==> src/rtl/instr_fetch_stage.sv <==
// PC generator and IF/ID pipeline register: fetches from a combinational
// instruction memory, handles stall, redirect (one bubble) and fetch faults.
//
// state | meaning
// BOOT  | one settle cycle after reset, no capture
// RUN   | normal fetch: fault check > redirect > stall > advance
// FAULT | absorbing until reset, outputs frozen
module instr_fetch_stage #(
    parameter logic [31:0] RESET_PC   = 32'h0000_0000,
    parameter int unsigned IMEM_BYTES = 100,
    parameter logic [31:0] NOP_INSTR  = 32'h0000_0013
) (
    input  logic        clk,
    input  logic        rst,
    input  logic        stall,
    input  logic        redirect_valid,
    input  logic [31:0] redirect_pc,
    output logic [31:0] imem_addr,
    input  logic [31:0] imem_data,
    output logic        if_id_valid,
    output logic [31:0] if_id_pc,
    output logic [31:0] if_id_pc4,
    output logic [31:0] if_id_instr,
    output logic        fetch_fault,
    output logic [31:0] fault_pc,
    output logic [31:0] fetch_count
);

    localparam logic [31:0] LAST_PC = 32'(IMEM_BYTES - 4);

    typedef enum logic [1:0] {
        BOOT  = 2'd0,
        RUN   = 2'd1,
        FAULT = 2'd2
    } state_t;

    state_t      state_q;
    logic [31:0] pc_q;
    logic        valid_q;
    logic [31:0] if_pc_q;
    logic [31:0] if_pc4_q;
    logic [31:0] instr_q;
    logic        fault_q;
    logic [31:0] fault_pc_q;
    logic [31:0] count_q;

    logic [31:0] pc_plus4_d;
    logic        bad_fetch_d;

    assign pc_plus4_d  = pc_q + 32'd4;
    assign bad_fetch_d = (pc_q[1:0] != 2'b00) || (pc_q > LAST_PC);

    always_ff @(posedge clk) begin
        if (rst) begin
            state_q    <= BOOT;
            pc_q       <= RESET_PC;
            valid_q    <= 1'b0;
            if_pc_q    <= 32'd0;
            if_pc4_q   <= 32'd0;
            instr_q    <= NOP_INSTR;
            fault_q    <= 1'b0;
            fault_pc_q <= 32'd0;
            count_q    <= 32'd0;
        end else begin
            case (state_q)
                BOOT: state_q <= RUN;
                RUN: begin
                    if (bad_fetch_d) begin
                        // pc is held so fault_pc and imem_addr both point at the culprit
                        state_q    <= FAULT;
                        fault_q    <= 1'b1;
                        fault_pc_q <= pc_q;
                        valid_q    <= 1'b0;
                        instr_q    <= NOP_INSTR;
                    end else if (redirect_valid) begin
                        pc_q    <= redirect_pc;
                        valid_q <= 1'b0;
                        instr_q <= NOP_INSTR;
                    end else if (!stall) begin
                        valid_q  <= 1'b1;
                        if_pc_q  <= pc_q;
                        if_pc4_q <= pc_plus4_d;
                        instr_q  <= imem_data;
                        pc_q     <= pc_plus4_d;
                        count_q  <= count_q + 32'd1;
                    end
                end
                FAULT: state_q <= FAULT;
                default: state_q <= FAULT;
            endcase
        end
    end

    assign imem_addr   = pc_q;
    assign if_id_valid = valid_q;
    assign if_id_pc    = if_pc_q;
    assign if_id_pc4   = if_pc4_q;
    assign if_id_instr = instr_q;
    assign fetch_fault = fault_q;
    assign fault_pc    = fault_pc_q;
    assign fetch_count = count_q;

endmodule

==> config.mk <==
export PLATFORM = asap7
export DESIGN_NAME = instr_fetch_stage
export DESIGN_NICKNAME = d
export VERILOG_FILES = /design/src/rtl/instr_fetch_stage.sv
export SDC_FILE = /design/constraint.sdc
export NUM_CORES = 1
export LEC_CHECK = 0
export BUFFER_PORTS_ARGS = -buffer_cell BUFx4_ASAP7_75t_R
export CORE_MARGIN = 0.5
export CORE_UTILIZATION = 49
export CORNER = WC
export CTS_CLUSTER_DIAMETER = 50
export DETAILED_ROUTE_END_ITERATION = 10
export PLACE_DENSITY = 0.9
export RECOVER_POWER = 100
export SLEW_MARGIN = 40
export SYNTH_ARGS = -nofsm -noshare
export SYNTH_HDL_FRONTEND = slang
export SYNTH_SLANG_ARGS = --single-unit
export TNS_END_PERCENT = 20
==> constraint.sdc <==
# times in ps, capacitances in fF
create_clock -name clk -period 440 [get_ports clk]
set_input_delay 110 -clock clk [delete_from_list [all_inputs] [get_ports clk]]
set_output_delay 110 -clock clk [all_outputs]
set_load 10 [all_outputs]
==> results of run 1 <==
worst reg2reg max path, delay by kind of cell (launching register included):
family                 cells  stage delay (ps)
AOI/OAI and AO/OA          1               28
buffers and inverters      1               43
DFF                        1               95
and+or+nand+nor            4              263
final cells by class:
cell class	count	area, µm²
clock buffers	17	3.37
clock inverters	15	4.37
fillers	1139	89.5
inverters	204	9.54
multi-input cells	526	56.5
flip-flops and latches	194	56.6
well taps	120	3.50
repair buffers	405	40.8
kinds of logic after synthesis:
logic type / synth area share
AOI/OAI and AO/OA: 0.193
xor gates and xnor gates: 0.00489
buffers and inverters: 0.142
DFF: 0.431
and+or+nand+nor: 0.229
per-layer routing:
metal	vias to the layer above	share of wire	track usage
M1	4095	-	-
M2	5603	0.34	0.276
M3	859	0.49	0.248
M4	134	0.14	0.0499
M5	0	0.027	0.0271
M6	0	0	0
M7	-	0	0
stage by stage:
| step | area (µm²) | util | setup TNS, ps | total power (W) | instances |
|---|---|---|---|---|---|
| final | 175 | 0.661 | -73.6 | 0.00193 | 1481 |
| after global routing | 175 | 0.661 | -958 | 0.00198 | 1481 |
| after floorplan | 131 | - | -181 | 0.00131 | 1045 |
| after CTS | 173 | 0.656 | -31.4 | 0.00187 | 1474 |
| after detailed placement | 163 | 0.619 | -81.1 | 0.00152 | 1438 |
| after global placement | 163 | 0.617 | 0 | 0.00150 | 1436 |
worst paths after layout:
path                    from         endpoint  slack [ps]
max          fetch_count[12]  fetch_count[24]         -12
min reg2reg    if_id_pc4[29]    if_id_pc4[29]          80
min          redirect_pc[17]    imem_addr[17]          47
max reg2reg  fetch_count[12]  fetch_count[24]         -12
Yosys cell counts:
cell type	instances	area, µm²
INVx1	204	8.92
AO211x2	1	0.233
OR3x1	33	2.89
AND2x2	15	1.31
OR3x2	1	0.102
OAI21x1	6	0.700
BUFx6f	5	0.729
AO22x1	3	0.394
DFFHQNx1	194	56.6
AO221x1	1	0.146
XOR2x2	1	0.160
AOI221x1	1	0.204
XNOR2x2	3	0.481
BUFx2	91	6.63
OR5x1	15	1.75
AO21x1	54	4.72
AOI211x1	34	5.95
OR4x1	20	2.04
BUFx3	19	1.66
AND3x1	28	2.45
NAND2x1	6	0.525
OA211x2	43	5.02
AO32x1	10	1.17
BUFx4f	6	0.700
AND5x1	49	5.72
AND4x1	8	0.816
NOR3x1	10	1.60
OA33x2	3	0.437
OR4x2	5	0.583
AOI21x1	2	0.233
OA21x2	55	5.61
OR5x2	1	0.131
OR2x2	15	1.31
AO21x2	5	0.510
NAND3x1	3	0.481
NOR2x1	95	8.31
timing repair:
action                                  in CTS  in global routing
gates resized for setup                     82                143
endpoints found under the setup margin      90                148
setup buffers                                4                  6
gates cloned                                 0                  1
pin swaps                                    4                 12
state kept, by name (all words and copies together), names as in the netlist, 2 cells and up:
register	cells
fault_pc	32
fetch_count	32
if_id_instr	32
if_id_pc	32
imem_addr	32
if_id_pc4	30
state_q	2
where the power goes:
part / switching [W] / internal (W) / leakage (nW)
Combinational: 0.000634 / 0.000412 / 2160
Sequential: 0.0000225 / 0.000507 / 497
Clock: 0.000192 / 0.000155 / 113
Total: 0.000849 / 0.00107 / 2770
==> summary.txt, run 1 <==
Drt
  • Vias per cell: 7.22
  • WL M2: 1.09 mm
  • DRC Markers: 0
  • Detailed Routing Iterations Pass 1: 4
  • M3 wire len: 1.58 mm
  • Total number of vias: 10691
  • WL M4: 437 µm
  • Antenna Nets Post-Route: 0
  • Drt wl/cell: 2.16 µm
  • Iteration-0 DRC Markers: 272
  • Routed wire length: 3.19 mm

Clock tree
  • H-Tree Depth: 4
  • Clock latency on the worst-skew pair: 130 ps
  • Post-cts hold buffer count: 0
  • Root Driver: BUFx4
  • CTS Buffer Depth: 2
  • CTS sink cnt: 194
  • Reg clk slew, reported paths: 32 ps
  • CTS tree: built
  • Clock buffer count from CTS: 17

Critical path
  • Worst path bufs/invs: 1
  • Worst Setup End Kind: register
  • Worst Setup Start Kind: register
  • Cell family with most CP delay: simple AND/OR/NAND/NOR gates
  • Crit-path max FO: 10
  • Worst Reg2Reg Path Length in Cells: 6
  • Largest stage delay on the critical path: 95 ps
  • Path length in cells of the critical path: 6
  • Worst path required time: 547 ps
  • Worst path cell trace: OR5x2 -> OR5x1 -> BUFx6f -> NOR2x1 -> AND5x1 -> AO21x2
  • Slowest cell on crit path: OR5x2
  • Critical path arrival: 559 ps
  • Crit Path Category: reg2reg

Final layout
  • ANT cells: 0
  • Layout cell share with drive strength beyond 1: 0.461
  • Nets@finish: 1416
  • Most common cell after layout, fill and taps aside: DFFHQNx1
  • Area delta synth->final: 33.1%
  • Most frequent cells in the layout: DFFHQNx1, INVx1, BUFx4, BUFx2, NOR2x1

Synthesis
  • Seq cells post-synth: 194
  • Yosys cell types: 36
  • Synth warnings: 1
  • Sequential element share of the synthesized area: 0.431
  • Mapped Area: 131 µm²
  • Post-Synthesis Cells: 1045
  • Mean Syn Cell Area: 0.126 µm²
  • Post-Syn Nets: 1113

Placed design
  • Worst setup slack after placement: -5.40 ps
  • Routability congestion estimate from global placement: 0.563
  • DP HPWL: 2.30 mm
  • Port buffer count: 261

Worst hold path
  • Min-delay worst type: in2reg
  • WHS Path Cells: 3

Flow run
  • Max-Cap Viols: 0

Global routing
  • Total Routing Usage GR: 0.123
  • Vias in the first global route: 9835
  • Largest net degree at the start of global routing: 60
  • Grt ovf: 0
  • Global-route wire length before repair: 4.85 mm

Pwr
  • VDD IR-drop max: 7.73 mV
  • Power Density: 11000 mW/mm²
  • Total leakage power: 2770 nW

Floorplan
  • Die height: 17.4 µm
  • Die X: 17.4 µm
  • Die ar.: 301 µm²
  • Total core area: 264 µm²
  • # rows: 60
  • I/O Pins: 262
  • Initial core utilization: 0.497

Timing
  • RSZ-0062 raised after global routing: true
  • Setup violators final: 22
  • Hold Slack: 46.7 ps
  • Tcrit/Tclk final: 1.03
  • Slew Viols, Final: 0
  • Slew Limit Headroom: 0.544
  • Min cycle time layout: 452 ps
  • Clock Skews: 11.3 ps
  • Final Hold Fails: 0
  • Least-Margin Pin Slew: 146 ps
  • Fmax: 2210 MHz
  • Worst setup margin: -11.9 ps

Outcome
  • Failing checks: negative setup slack
  • Status: complete, but fails checks
Note: power is estimated with default switching activity, not from simulation.
==> inputs of run 2 (changes only) <==
ABC_AREA = 1   (was not set)
CORE_ASPECT_RATIO = 0.8   (was not set)
CORE_UTILIZATION = 50   (was 49)
==> run 2 against run 1 <==
  * The run still ends with negative setup slack unresolved
  * Synthesized cell count rose by 11%
  * Utilization fell by 1.6 points
  * Critical endpoint is now fault_pc[25]
  * Critical path depth rose by 4
  * Critical path type unchanged
==> summary.txt, run 2 <==
Outcome
  • Status: complete, but fails checks (unchanged)
  • Failing checks: negative setup slack (unchanged)

Floorplan
  • # rows: 57 (was 60)
  • Initial core utilization: 0.507 (was 0.497)
  • I/O Pins: 262 (unchanged)
  • Die X: 20.4 µm (was 17.4 µm)
  • Total core area: 298 µm² (was 264 µm²)
  • Die ar.: 338 µm² (was 301 µm²)
  • Die height: 16.5 µm (was 17.4 µm)

Global routing
  • Grt ovf: 0 (unchanged)
  • Vias in the first global route: 9816 (was 9835)
  • Total Routing Usage GR: 0.109 (was 0.123)
  • Largest net degree at the start of global routing: 42 (was 60)
  • Global-route wire length before repair: 4.82 mm (was 4.85 mm)

Synthesis
  • Synth top area cells: DFFHQNx1, AOI21x1, OAI21x1 (was DFFHQNx1, INVx1, NOR2x1)
  • Top cell type's share of synthesized area: 0.375 (was 0.431)
  • Most numerous cell in the Yosys netlist: INVx1 (unchanged)
  • Seq cells post-synth: 194 (unchanged)
  • Yosys cell types: 26 (was 36)
  • Post-synth top area cell: DFFHQNx1 (unchanged)
  • Sequential element share of the synthesized area: 0.375 (was 0.431)
  • Synth async-reset ratio: 0 (unchanged)
  • Post-Syn Nets: 1231 (was 1113)
  • Mapped Area: 151 µm² (was 131 µm²)
  • Synth warnings: 1 (unchanged)
  • Mean Syn Cell Area: 0.130 µm² (was 0.126 µm²)
  • Most frequent cells after synthesis: INVx1, DFFHQNx1, NAND2x1, AOI21x1, NOR2x1 (was INVx1, DFFHQNx1, NOR2x1, BUFx2, OA21x2)
  • Post-Synthesis Cells: 1163 (was 1045)
  • Predominant post-synthesis flop cell: DFFHQNx1 (unchanged)

Worst hold path
  • WHS Path Cells: 2 (was 3)
  • Hold Startpoint: rst (was redirect_pc[17])
  • Min-Delay Endpoint: if_id_valid (was imem_addr[17])
  • Min-delay worst type: in2reg (unchanged)

Critical path
  • Worst Setup End Kind: register (unchanged)
  • Critical path arrival: 567 ps (was 559 ps)
  • Crit-path max FO: 29 (was 10)
  • Worst Setup Start Kind: register (unchanged)
  • R2R Setup Slk: -6 ps (was -12 ps)
  • FF-to-FF Start: imem_addr[10] (was fetch_count[12])
  • Worst path required time: 561 ps (was 547 ps)
  • Crit Path Category: reg2reg (unchanged)
  • Worst Reg2Reg Path Length in Cells: 10 (was 6)
  • Worst r2r dst: fault_pc[25] (was fetch_count[24])

Timing
  • Slew Viols, Final: 0 (unchanged)
  • Setup violators final: 6 (was 22)
  • Clock Skews: 11.7 ps (was 11.3 ps)
  • Worst setup margin: -6.09 ps (was -11.9 ps)
  • RSZ-0062 raised after global routing: true (unchanged)
  • Slew Limit Headroom: 0.329 (was 0.544)
  • Final Hold Fails: 0 (unchanged)
  • Tcrit/Tclk final: 1.01 (was 1.03)
  • Least-Margin Pin Slew: 215 ps (was 146 ps)
  • Min cycle time layout: 446 ps (was 452 ps)
  • Fmax: 2240 MHz (was 2210 MHz)

Drt
  • Drt wl/cell: 1.96 µm (was 2.16 µm)
  • Routed wire length: 3.11 mm (was 3.19 mm)
  • DRC Markers: 0 (unchanged)
  • Detailed Routing Iterations Pass 1: 3 (was 4)
  • Total number of vias: 10603 (was 10691)
  • Iteration-0 DRC Markers: 159 (was 272)
  • Antenna Nets Post-Route: 0 (unchanged)
  • Vias per cell: 6.69 (was 7.22)

Placed design
  • Routability congestion estimate from global placement: 0.560 (was 0.563)
  • DP HPWL: 2.32 mm (was 2.30 mm)
  • Worst setup slack after placement: 1.96 ps (was -5.40 ps)
  • Port buffer count: 261 (unchanged)
  • Area after DPL: 182 µm² (was 163 µm²)

Clock tree
  • CTS sink cnt: 194 (unchanged)
  • CTS Buffer Depth: 2 (unchanged)
  • H-Tree Depth: 4 (unchanged)
  • Root Driver: BUFx4 (unchanged)
  • Clock buffer count from CTS: 17 (unchanged)
  • Post-cts hold buffer count: 0 (unchanged)
  • Reg clk slew, reported paths: 31 ps (was 32 ps)
  • Clock latency on the worst-skew pair: 129 ps (was 130 ps)
  • CTS tree: built (unchanged)

Pwr
  • Power Density: 9030 mW/mm² (was 11000 mW/mm²)
  • Total leakage power: 2880 nW (was 2770 nW)
  • Post-route total power: 0.00173 W (was 0.00193 W)
  • VDD IR-drop max: 4.70 mV (was 7.73 mV)

Final layout
  • Fillers: 1410 (was 1139)
  • Layout cell share with drive strength beyond 1: 0.388 (was 0.461)
  • Area delta synth->final: 27.3% (was 33.1%)
  • ANT cells: 0 (unchanged)
  • Post-route cell area: 192 µm² (was 175 µm²)
  • Most common cell after layout, fill and taps aside: DFFHQNx1 (unchanged)
  • Most frequent cells in the layout: DFFHQNx1, INVx1, BUFx2, NAND2x1, AOI21x1 (was DFFHQNx1, INVx1, BUFx4, BUFx2, NOR2x1)
  • Nets@finish: 1526 (was 1416)

Flow run
  • Max-Cap Viols: 0 (unchanged)
==> run 2: cell types whose count changed after synthesis, moves of 45 or more <==
cell     before  now
NAND2x1       6  131
OAI21x1       6  101
AO21x1       54    9
AOI21x1       2  123
AND5x1       49    0
BUFx2        91   42
==> run 2: metal layers <==
metal,routed length (µm),track usage,part of all wire
M7,0,0,0
M6,0,0,0
M5,96,0.0257,0.031
M4,324,0.0373,0.10
M3,1470,0.211,0.47
M2,1220,0.261,0.39
==> run 2: where the power goes <==
part	switching, W	internal (W)	leakage (nW)
Sequential	0.0000269	0.000518	501
Combinational	0.000545	0.000268	2260
Clock	0.000181	0.000192	126
==> run 2: worst max-delay path: stages, from the launching register on <==
cell and delay [ps]:
DFFHQNx1 85, BUFx3 37, NAND2x2 17, NOR2x1 18
NAND2x1 29, NOR2x2 27, NAND3x2 37, NAND2x1 37
BUFx10 54, BUFx2 47, OA21x2 37
==> run 2: through the flow <==
stage                     utilization  hold slack (ps)  instances  setup TNS, ps
after floorplan                     -             76.8       1163          -1789
after global placement          0.611             80.8       1539              0
after detailed placement        0.611             80.8       1539              0
after CTS                       0.646             12.9       1576          -25.2
after global routing            0.645             8.73       1585          -1792
final                           0.645             17.1       1585          -18.0
==> run 2: how the worst max path moves through the flow <==
stage / startpoint / to / slack (ps) / depth (start not counted)
4_1_cts: fetch_count[26] / fetch_count[26] / -5 / 2
6_report: imem_addr[10] / fault_pc[25] / -6 / 10
2_1_floorplan: imem_addr[12] / if_id_pc[0] / -24 / 8
3_3_place_gp: imem_addr[27] / if_id_pc4[22] / 5 / 9
3_5_place_dp: imem_addr[1] / if_id_pc[31] / 2 / 9
5_1_grt: imem_addr[10] / if_id_pc[14] / -23 / 10
==> run 2: cells by family (layout without fill, tap and decap cells) <==
group | after synthesis | in the layout | share of synthesized area
compound gates | 282 | 282 | 0.220
xor+xnor | 35 | 35 | 0.0372
simple gates | 366 | 367 | 0.265
flops | 194 | 194 | 0.375
buf+inv | 286 | 593 | 0.103
==> run 2: final cells by class <==
class	count	area, µm²	share of cell area
clock buffer	21	4.56	0.0238
sequential	194	56.6	0.295
clock inverter	11	3.44	0.0179
tap	114	3.32	0.0173
timing repair buffer	346	34.4	0.179
inverter	215	10.5	0.0546
multi-input combinational	684	79.1	0.412
==> run 2: repair_timing <==
action                     in CTS  in global routing
gates resized for setup       105                 75
pin swaps                       3                 15
gates cloned                    0                  3
setup endpoints to repair      65                232
setup buffers                   5                  4
